File: src/rtl/gate_truth_table_sequencer.sv
// Gate truth-table sequencer: walks a/b through all four rows,
// captures the seven gate outputs and checks them against a reference.
`timescale 1ns/1ps

module gate_truth_table_sequencer #(
    parameter int SETTLE_CYCLES = 4,
    parameter int SYNC_STAGES   = 2
) (
    input  logic        clk_in,
    input  logic        rst_n_in,
    input  logic        start_in,
    input  logic        y_not_in,
    input  logic        y_and_in,
    input  logic        y_or_in,
    input  logic        y_xor_in,
    input  logic        y_nand_in,
    input  logic        y_nor_in,
    input  logic        y_xnor_in,
    output logic        a_out,
    output logic        b_out,
    output logic [1:0]  row_idx_out,
    output logic        busy_out,
    output logic        done_out,
    output logic        pass_out,
    output logic [27:0] table_out,
    output logic [6:0]  mismatch_out
);

    localparam int SETTLE_EFF = (SETTLE_CYCLES < 1) ? 1 : SETTLE_CYCLES;
    localparam int SYNC_EFF   = (SYNC_STAGES < 2) ? 2 : SYNC_STAGES;
    localparam int CW         = (SETTLE_EFF > 1) ? $clog2(SETTLE_EFF) : 1;
    localparam logic [CW-1:0] CNT_LOAD = CW'(SETTLE_EFF - 1);

    typedef enum logic [1:0] {
        IDLE,
        SETTLE,
        CAPTURE,
        DONE
    } state_t;

    state_t          state;
    state_t          state_next;
    logic [SYNC_EFF-1:0] sync;
    logic            sync_prev;
    logic            start_pulse;
    logic [CW-1:0]   cnt;
    logic [1:0]      row;
    logic [1:0]      row_inc;
    logic [6:0]      sample;
    logic [6:0]      expect_v;
    logic            launch;
    logic            capture;

    // Synchronise the button and remember the last synced level for edge detect
    always_ff @(posedge clk_in or negedge rst_n_in) begin
        if (!rst_n_in) begin
            sync      <= '0;
            sync_prev <= 1'b0;
        end else begin
            sync      <= {sync[SYNC_EFF-2:0], start_in};
            sync_prev <= sync[SYNC_EFF-1];
        end
    end

    assign start_pulse = sync[SYNC_EFF-1] & ~sync_prev;

    // State register
    always_ff @(posedge clk_in or negedge rst_n_in) begin
        if (!rst_n_in) state <= IDLE;
        else           state <= state_next;
    end

    // Next-state logic and per-cycle strobes for the datapath
    always_comb begin
        state_next = state;
        launch     = 1'b0;
        capture    = 1'b0;
        unique case (state)
            IDLE, DONE: begin
                if (start_pulse) begin
                    launch     = 1'b1;
                    state_next = SETTLE;
                end
            end
            SETTLE: begin
                if (cnt == '0) state_next = CAPTURE;
            end
            CAPTURE: begin
                capture    = 1'b1;
                state_next = (row == 2'd3) ? DONE : SETTLE;
            end
            default: state_next = IDLE;
        endcase
    end

    assign sample   = {y_xnor_in, y_nor_in, y_nand_in, y_xor_in,
                       y_or_in, y_and_in, y_not_in};
    assign expect_v = {~(a_out ^ b_out), ~(a_out | b_out), ~(a_out & b_out),
                       a_out ^ b_out, a_out | b_out, a_out & b_out, ~a_out};
    assign row_inc  = row + 2'd1;

    // Row stepping, settle timing, capture and sticky mismatch accumulation
    always_ff @(posedge clk_in or negedge rst_n_in) begin
        if (!rst_n_in) begin
            cnt          <= '0;
            row          <= 2'd0;
            a_out        <= 1'b0;
            b_out        <= 1'b0;
            table_out    <= '0;
            mismatch_out <= '0;
        end else if (launch) begin
            cnt          <= CNT_LOAD;
            row          <= 2'd0;
            a_out        <= 1'b0;
            b_out        <= 1'b0;
            table_out    <= '0;
            mismatch_out <= '0;
        end else if (state == SETTLE) begin
            if (cnt != '0) cnt <= cnt - 1'b1;
        end else if (capture) begin
            table_out[5'(row) * 5'd7 +: 7] <= sample;
            mismatch_out <= mismatch_out | (sample ^ expect_v);
            cnt          <= CNT_LOAD;
            if (row != 2'd3) begin
                row   <= row_inc;
                a_out <= row_inc[1];
                b_out <= row_inc[0];
            end else begin
                row   <= 2'd0;
                a_out <= 1'b0;
                b_out <= 1'b0;
            end
        end
    end

    assign row_idx_out = row;
    assign busy_out    = (state == SETTLE) || (state == CAPTURE);
    assign done_out    = (state == DONE);
    assign pass_out    = done_out && (mismatch_out == '0);

endmodule

File: config.mk
export PLATFORM = ihp-sg13g2
export DESIGN_NAME = gate_truth_table_sequencer
export DESIGN_NICKNAME = d
export VERILOG_FILES = /design/src/rtl/gate_truth_table_sequencer.sv
export SDC_FILE = /design/constraint.sdc
export NUM_CORES = 1
export LEC_CHECK = 0
export BUFFER_PORTS_ARGS = -buffer_cell sg13g2_buf_2
export CAP_MARGIN = 15
export CELL_PAD_IN_SITES_DETAIL_PLACEMENT = 1
export CELL_PAD_IN_SITES_GLOBAL_PLACEMENT = 2
export CORE_ASPECT_RATIO = 2
export CORE_UTILIZATION = 32
export CTS_CLUSTER_SIZE = 6
export DETAILED_ROUTE_END_ITERATION = 7
export HOLD_SLACK_MARGIN = 0.05
export PLACE_DENSITY_LB_ADDON = 0.12
export SLEW_MARGIN = 25
export SYNTH_ARGS = -nofsm -noshare
export SYNTH_HDL_FRONTEND = slang
export SYNTH_SLANG_ARGS = --single-unit
File: constraint.sdc
create_clock -name clk_in -period 1 [get_ports clk_in]
set_input_delay 0.15 -clock clk_in [delete_from_list [all_inputs] [get_ports clk_in]]
set_output_delay 0.15 -clock clk_in [all_outputs]
set_load 0.05 [all_outputs]
==> results of run 1 <==
[cell usage in the layout, fill, tap and decap left out, types with 2 or more instances in the layout]
cell	count
nor2b_1	3
a22oi_1	2
buf_1	28
a221oi_1	4
buf_2	64
a21oi_2	5
buf_8	20
nor2_1	7
nand3_1	22
o21ai_1	59
nand4_1	7
nor2b_2	2
xnor2_1	7
nor4_2	2
inv_1	13
dfrbpq_2	8
dfrbpq_1	36
buf_16	4
buf_4	2
nor3_1	2
nand2b_1	5
a21oi_1	4
nand2_1	4
nor2_2	3
[registers in the layout (all words and copies together) (netlist names)]
signal and cells:
cnt 2, row_idx_out 2, sync_prev 1, state 2, mismatch_out 7, sync 2
table_out 28
[power groups by stage]
stage                     Combinational [mW]  Clock, mW  Sequential [mW]
final                                   3.58       1.19             3.64
after global routing                    3.85       1.29             3.70
after CTS                               3.27       1.21             3.65
after detailed placement                3.19          0             3.66
after global placement                  3.19          0             3.65
after floorplan                         1.34          0             4.46
[kinds of logic (layout without fill, tap and decap cells)]
| family | after synthesis | count (layout) |
|---|---|---|
| DFF | 44 | 44 |
| buffers and inverters | 30 | 133 |
| muxes | 1 | 1 |
| AOI/OAI and AO/OA | 74 | 74 |
| and+or+nand+nor | 63 | 63 |
| xor gates and xnor gates | 7 | 7 |
[metrics by stage]
| stage | worst slack [ns] | hold slack, ns | instances |
|---|---|---|---|
| 6_report | -0.02135 | 0.1870 | 322 |
| 5_1_grt | -0.08652 | 0.1740 | 322 |
| 4_1_cts | -0.04070 | 0.05224 | 311 |
| 3_5_place_dp | -0.01312 | 0.1880 | 291 |
| 3_3_place_gp | -0.01068 | 0.1861 | 291 |
| 2_1_floorplan | -0.04349 | 0.1822 | 219 |
[critical path: stages (launching register included)]
cell and delay, ns:
dfrbpq_2 0.20, buf_8 0.08, and2_2 0.10, nand2_2 0.06, nor4_2 0.13, buf_8 0.13
[per-layer routing]
layer / track usage / share of wire / wire, µm / vias to the layer above
Metal3: 0.08918 / 0.40 / 3855 / 22
Metal4: 0 / 0.015 / 142 / 0
Metal2: 0.1795 / 0.59 / 5724 / 906
Metal5: 0 / 0 / 0 / -
Metal1: - / - / - / 1013
[cell type report]
type / instances / area share
sequential: 44 / 0.4177
clock buffer: 12 / 0.04506
multi-input combinational: 145 / 0.2812
inverter: 10 / 0.01153
clock inverter: 4 / 0.004191
timing repair buffer: 107 / 0.2403
[timing repair]
action | 4_1_cts | 5_1_grt
hold buffers | 0 | 1
pin swaps | 2 | 5
endpoints found under the hold margin | 0 | 1
setup buffers | 4 | 10
gates cloned | 0 | 0
resized for setup | 7 | 29
setup endpoints to repair | 7 | 33
[final timing paths]
path,end,slack (ns),cells past startpoint
max in group asynchronous,mismatch_out[6],0.52,3
min in group clk_in,sync[1],0.19,0
worst max-delay path,pass_out,-0.02,5
worst min-delay path,table_out[4],0.19,1
worst max register to register,table_out[15],-0.01,9
worst min register to register,sync[1],0.19,0
==> reports/results.txt, run 1 <==
worst hold path type - in -> async
CP Class - reg -> out
grt total ovfl - 0
Lkg Pwr - 408.8 nW
Initial Util - 0.3292
Cell variety after synth - 25
Clk pwr share - 0.141
detailed-route wire length - 9722 µm
worst clock skew - 0.003202 ns
Pint - 5.360 mW
largest net degree at the start of global routing - 9
Worst setup SP type - register
total track usage - 0.06474
Mapped Area - 0.003823 mm²
Min Clock Period, post-route - 1.021 ns
1st-iter DRT viols - 82
worst-case clock buffer depth - 2
Compound-Gate Fraction of Synth Area - 0.1822
area share of the largest cell type after synthesis - 0.5638
TritonCTS clock tree - built
DR pass1 iterations - 4
Nets - 327
Final Util - 0.4473
die height - 189.6 µm
Final GP Congestion - 0.5290
detailed placement HPWL - 7328 µm
first-pass GRT wire length - 14,530 µm
# rows - 40
Yosys reg bits - 44
share of power burned in registers - 0.433
Worst setup startpoint - state[1]
final instance area - 0.005195 mm²
P_sw - 3.050 mW
TritonCTS Sinks - 44
multi-input logic area - 0.001461 mm²
Syn-to-layout area delta - 35.88%
Worst IR Drop VDD - 8423 µV
Fin Setup TNS - -0.04712 ns
fmax - 979.1 MHz
Data required, critical path - 0.85 ns
Worst Path Arrival - 0.87 ns
post-route ant nets - 0
XOR/XNOR Fraction of Synth Area - 0.02658
initial antenna violation count - 0
Final Cycle Share - 1.021
ys flop type - dfrbpq_1
cell accounting for the most synthesized area - dfrbpq_1
max-fanout violation count - 0
failing checks - negative setup slack
core box area - 0.01161 mm²
routed length per instance - 30.19 µm
vias per cell - 6.028
placed cell area - 0.004556 mm²
total power - 8.410 mW
Crit. End Element - output port
switching share of power - 0.3626
Least-Margin Pin Slew - 0.2266 ns
Hold Vio Cnt, Final - 0
combinational cell fraction of total power - 0.426
proportion of layout cells with a drive suffix above 1 - 0.3540
Die X - 112.3 µm
mux cell area share after synthesis - 0.004746
max-slew violations - 0
IO buf count - 51
CTS H-tree depth - 3
count leader, synth - o21ai_1
clock slew at reported path FFs - 0.03 ns
status - complete, but fails checks
Max FO, Critical Path - 3
pwr/cell area - 1619 mW/mm²
relative slew slack - 0.9096
Synth area leaders - dfrbpq_1 56%, o21ai_1 14%, nand3_1 5.2%, buf_1 2.7%, xnor2_1 2.7%
Vias - 1,941
sequential area share after synthesis - 0.5638
yosys warns - 1
RSZ-0062 raised after global routing - true
max_cap viols - 0
synthesized instance count - 219
drt drc - 0
Post-Syn Area per Cell - 17.46 µm²
largest family of logic cells by synthesized area - compound AO/OA/AOI/OAI gates
Register Area - 0.002170 mm²
Reg-to-Reg Start - state[1]
Post-Syn Nets - 229
worst skew pair latency - 0.18 ns
DIE AREA - 0.02129 mm²
I/O pins - 52
root buffer cell - buf_8
synth cell count leaders - 59 x o21ai_1, 44 x dfrbpq_1, 22 x nand3_1, 14 x buf_1
Simple-Gate Fraction of Synth Area - 0.1495
antenna cells - 0
fillers - 811
number of buffers created by CTS - 9
Setup WS post-layout - -0.02135 ns
final setup vio count - 4
tapcell count - 0
vias in the first global route - 2,078
(Power assumes the default switching activity.)
==> inputs of run 2 (changes only) <==
--- a/config.mk
+++ b/config.mk
@@ -14,7 +14,7 @@
 export CTS_CLUSTER_SIZE = 6
 export DETAILED_ROUTE_END_ITERATION = 7
 export HOLD_SLACK_MARGIN = 0.05
-export PLACE_DENSITY_LB_ADDON = 0.12
+export PLACE_DENSITY_LB_ADDON = 0.1
 export SLEW_MARGIN = 25
 export SYNTH_ARGS = -nofsm -noshare
 export SYNTH_HDL_FRONTEND = slang
==> reports/results.txt, run 2 (synthesis gave the netlist of run 1 again) <==
root buffer cell - buf_8
antenna cells - 0 (unchanged)
Hold Vio Cnt, Final - 0 (unchanged)
IO buf count - 51 (unchanged)
most frequent cells in the layout - 62 x buf_2, 59 x o21ai_1, 36 x dfrbpq_1
largest net degree at the start of global routing - 9 (unchanged)
tapcell count - 0 (unchanged)
Reg2Reg Setup Slack - -0.01 ns (about the same)
total track usage - 0.06721 (+0.002466)
grt total ovfl - 0 (unchanged)
Vias - 1,953 (+0.62%)
routed length per instance - 30.27 µm (+0.26%)
RR Endpoint - table_out[22]
largest registers - table_out (28), mismatch_out (7)
initial antenna violation count - 0 (unchanged)
pwr/cell area - 1618 mW/mm² (about the same)
failing checks - negative setup slack
RSZ-0062 raised after global routing - true
status - complete, but fails checks
Lkg Pwr - 404.0 nW (-1.2%)
drt drc - 0 (unchanged)
Final Cycle Share - 1.042 (+0.02043)
Setup WS post-layout - -0.04178 ns (-0.02043 ns)
Nets - 331 (+1.2%)
post-route ant nets - 0 (unchanged)
relative slew slack - 0.9004 (-0.009207)
Worst IR Drop VDD - 8837 µV (+4.9%)
detailed placement HPWL - 7459 µm (+1.8%)
Final GP Congestion - 0.5134 (-2.9%)
commonest non-fill, non-tap cell in the layout - buf_2
fillers - 815 (+0.49%)
Crit. End Element - output port
Fin Setup TNS - -0.09211 ns (-0.04499 ns)
vias per cell - 5.991 (-0.62%)
clock slew at reported path FFs - 0.03 ns (about the same)
I/O pins - 52 (unchanged)
worst skew pair latency - 0.18 ns (about the same)
max-slew violations - 0 (unchanged)
Worst setup SP type - register
core box area - 0.01161 mm² (unchanged)
DR pass1 iterations - 4 (unchanged)
vias in the first global route - 2,156 (+3.8%)
Reg-to-Reg Start - state[1]
final setup vio count - 6 (+2)
worst clock skew - 0.003705 ns (+0.0005035 ns)
Least-Margin Pin Slew - 0.2497 ns (+0.02309 ns)
worst hold path type - in -> reg
worst-case clock buffer depth - 2 (unchanged)
Min Clock Period, post-route - 1.042 ns (+0.02043 ns)
die height - 189.6 µm (unchanged)
max reg flops - 28 (unchanged)
Initial Util - 0.3292 (unchanged)
fmax - 959.9 MHz (-2.0%)
CP Class - reg -> out
Max FO, Critical Path - 3 (unchanged)
Worst Path Arrival - 0.89 ns (+0.02 ns)
Non-Filler Instances - 326 (+1.2%)
proportion of layout cells with a drive suffix above 1 - 0.3681 (+0.01406)
crit path capture - pass_out
TritonCTS Sinks - 44 (unchanged)
dpl cells - 293 (+0.69%)
DIE AREA - 0.02129 mm² (unchanged)
TritonCTS clock tree - built
worst r2r path cells - 9 (unchanged)
max-fanout violation count - 0 (unchanged)
first-pass GRT wire length - 15,130 µm (+4.1%)
max_cap viols - 0 (unchanged)
detailed-route wire length - 9868 µm (+1.5%)
Die X - 112.3 µm (unchanged)
total power - 8.571 mW (+1.9%)
CTS H-tree depth - 3 (unchanged)
Data required, critical path - 0.85 ns (about the same)
# rows - 40 (unchanged)
Syn-to-layout area delta - 38.54%
1st-iter DRT viols - 111 (+35%)
Worst setup startpoint - state[1]
number of buffers created by CTS - 9 (unchanged)
Largest Register - table_out
[run 2: cell count changes in the layout (fill, tap and decap cells not counted), sizes merged]
cell and delta:
buf +4
[run 2: critical path: stages (launching register included)]
cell	delay (ns)
dfrbpq_2	0.20
buf_8	0.08
and2_2	0.10
nand2_2	0.07
nor4_2	0.13
buf_8	0.13
[run 2: final cells by class]
| class | instances | area, µm² | share of cell area |
|---|---|---|---|
| sequential | 44 | 2170 | 0.4097 |
| timing repair buffer | 111 | 1350 | 0.2549 |
| clock buffer | 12 | 234.1 | 0.04419 |
| inverter | 10 | 59.88 | 0.01131 |
| multi-input combinational | 145 | 1461 | 0.2758 |
| clock inverter | 4 | 21.77 | 0.004111 |
[run 2: layer usage]
| layer | wire length [µm] | global-route usage |
|---|---|---|
| Metal5 | 0 | 0 |
| Metal4 | 36 | 0 |
| Metal3 | 4023 | 0.09724 |
| Metal2 | 5808 | 0.1804 |
[run 2: worst min-delay path by stage]
stage / end / startpoint / cells after the start
after global placement: sync[1] / sync[0] / 0
final: table_out[26] / y_nor_in / 3
after floorplan: sync[0] / start_in / 0
after detailed placement: sync[1] / sync[0] / 0
after CTS: table_out[26] / y_nor_in / 3
after global routing: table_out[19] / y_nor_in / 3
[run 2: stage by stage]
stage | cell area, µm² | hold WS [ns] | utilization | setup WS, ns
3_5_place_dp | 4601 | 0.1896 | 0.3963 | -0.009179
5_1_grt | 5296 | 0.1961 | 0.4561 | -0.1204
3_3_place_gp | 4601 | 0.1879 | 0.3963 | 0.004980
4_1_cts | 4973 | 0.1841 | 0.4283 | -0.05688
2_1_floorplan | 3899 | 0.1822 | - | -0.04349
6_report | 5296 | 0.1910 | 0.4561 | -0.04178
[run 2: power breakdown]
group / internal (mW) / switching (mW) / total [mW]
clock network: 0.707 / 0.485 / 1.19
logic: 1.48 / 2.25 / 3.73
registers: 3.31 / 0.339 / 3.65
total: 5.50 / 3.07 / 8.57
[run 2: repair_timing]
action                                 in CTS  in global routing
gates resized for setup                    10                 26
setup buffers                               5                 12
pin swaps                                   3                  7
setup endpoints to repair                  12                 36
hold buffers                                1                  0
endpoints found under the hold margin       1                  0
==> inputs of run 3 (changes only) <==
--- a/config.mk
+++ b/config.mk
@@ -15,6 +15,7 @@
 export DETAILED_ROUTE_END_ITERATION = 7
 export HOLD_SLACK_MARGIN = 0.05
 export PLACE_DENSITY_LB_ADDON = 0.1
+export SETUP_SLACK_MARGIN = 0.5
 export SLEW_MARGIN = 25
 export SYNTH_ARGS = -nofsm -noshare
 export SYNTH_HDL_FRONTEND = slang
==> reports/results.txt, run 3 (synthesis gave the netlist of run 1 again) <==
status - complete, but fails checks
failing checks - negative setup slack
Largest Register - table_out
IO buf count - 51 (unchanged)
Lkg Pwr - 357.3 nW (-12%)
max reg flops - 28 (unchanged)
Setup WS post-layout - -0.01295 ns (+0.02883 ns)
Final Cycle Share - 1.013 (-0.02883)
Syn-to-layout area delta - 76.32%
number of buffers created by CTS - 9 (unchanged)
Register Area - 0.002228 mm² (+2.7%)
vias in the first global route - 2,252 (+4.5%)
core box area - 0.01161 mm² (unchanged)
multi-input logic area - 0.001495 mm² (+2.4%)
Least-Margin Pin Slew - 0.2465 ns (-0.003205 ns)
post-route ant nets - 0 (unchanged)
max-fanout violation count - 0 (unchanged)
Vias - 2,174 (+11%)
CP Class - reg -> reg
largest net degree at the start of global routing - 9 (unchanged)
detailed-route wire length - 11,100 µm (+12%)
commonest non-fill, non-tap cell in the layout - buf_8
initial antenna violation count - 0 (unchanged)
Initial Util - 0.3292 (unchanged)
largest registers - table_out (28), mismatch_out (7)
total track usage - 0.07412 (+0.006914)
detailed placement HPWL - 7676 µm (+2.9%)
fmax - 987.2 MHz (+2.8%)
tapcell count - 0 (unchanged)
Data required, critical path - 1.06 ns (+0.21 ns)
proportion of layout cells with a drive suffix above 1 - 0.5041 (+0.1360)
Min Clock Period, post-route - 1.013 ns (-0.02883 ns)
fillers - 704 (-14%)
Non-Filler Instances - 367 (+13%)
relative slew slack - 0.9017 (+0.001278)
Die X - 112.3 µm (unchanged)
Worst setup SP type - register
DIE AREA - 0.02129 mm² (unchanged)
1st-iter DRT viols - 121 (+9.0%)
drt drc - 0 (unchanged)
final setup vio count - 13 (+7)
I/O pins - 52 (unchanged)
routed length per instance - 30.23 µm (-0.13%)
worst-case clock buffer depth - 2 (unchanged)
worst skew pair latency - 0.18 ns (about the same)
# rows - 40 (unchanged)
clock slew at reported path FFs - 0.03 ns (about the same)
vias per cell - 5.924 (-1.1%)
first-pass GRT wire length - 16,520 µm (+9.2%)
Worst IR Drop VDD - 15,850 µV (+79%)
max_cap viols - 0 (unchanged)
Fin Setup TNS - -0.05488 ns (+0.03723 ns)
root buffer cell - buf_8
Final Util - 0.5805 (+0.1244)
worst clock skew - 0.007185 ns (+0.003480 ns)
TritonCTS clock tree - built
most frequent cells in the layout - 74 x buf_8, 59 x o21ai_1, 44 x buf_1
Worst Path Arrival - 1.07 ns (+0.18 ns)
antenna cells - 0 (unchanged)
Max FO, Critical Path - 8 (+5)
TritonCTS Sinks - 44 (unchanged)
worst hold path type - in -> async
Nets - 372 (+12%)
Crit. End Element - register
RSZ-0062 raised after global routing - true
max-slew violations - 0 (unchanged)
CTS H-tree depth - 3 (unchanged)
grt total ovfl - 0 (unchanged)
pwr/cell area - 1575 mW/mm² (-2.7%)
die height - 189.6 µm (unchanged)
Hold Vio Cnt, Final - 0 (unchanged)
DR pass1 iterations - 4 (unchanged)
dpl cells - 292 (-0.34%)
Final GP Congestion - 0.5045 (-1.7%)
==> run 3: cell types whose count changed in the layout (fill, tap and decap cells not counted), sizes merged <==
| cell | change |
|---|---|
| buf | +41 |
==> run 3: worst paths after layout <==
kind / startpoint / endpoint / slack [ns] / cells past startpoint
max in group asynchronous: rst_n_in / table_out[25] / 0.56 / 3
min: rst_n_in / table_out[19] / 0.19 / 1
max reg2reg: state[1] / table_out[23] / -0.01 / 8
min in group clk_in: sync[0] / sync[1] / 0.19 / 0
max: state[1] / table_out[23] / -0.01 / 8
min reg2reg: sync[0] / sync[1] / 0.19 / 0
==> run 3: per-layer routing <==
| layer | wire length (µm) | share of wire | track usage | up-vias |
|---|---|---|---|---|
| Metal2 | 6639 | 0.60 | 0.2054 | 1032 |
| Metal4 | 240 | 0.022 | 0.002850 | 0 |
| Metal3 | 4215 | 0.38 | 0.09998 | 36 |
| Metal5 | 0 | 0 | 0 | - |
| Metal1 | - | - | - | 1106 |
==> run 3: metrics by stage <==
step	worst slack (ns)	hold slack (ns)	power [mW]	instance area, µm²
2_1_floorplan	-0.04349	0.1822	6.103	4057
3_3_place_gp	-0.03466	0.1870	6.963	4645
3_5_place_dp	-0.02432	0.1887	6.971	4645
4_1_cts	-0.02122	0.04694	10.43	6528
5_1_grt	-0.08518	0.1774	11.08	6741
6_report	-0.01295	0.1927	10.62	6741
==> run 3: area by class of cell <==
cell class,count,share of cell area
clock buffer,12,0.03472
clock inverter,4,0.003230
inverter,10,0.009421
multi-input combinational,145,0.2218
sequential,44,0.3306
timing repair buffer,152,0.4003
==> run 3: critical path: stages (launching register included) <==
cell,delay (ns)
dfrbpq_2,0.19
buf_2,0.08
nor2b_2,0.10
nor2_2,0.10
inv_4,0.06
nor2_2,0.11
buf_8,0.12
buf_16,0.08
o21ai_1,0.06
==> run 3: timing repair <==
| item | CTS | global route |
|---|---|---|
| resized for setup | 185 | 17 |
| hold endpoints to repair | 1 | 1 |
| endpoints found under the setup margin | 99 | 92 |
| pin swaps | 13 | 7 |
| setup buffers | 44 | 14 |
==> run 3: where the power goes <==
part	total, mW	switching [mW]	internal, mW
Clock	1.19	0.486	0.707
Sequential	3.79	0.398	3.39
Combinational	5.63	2.59	3.04
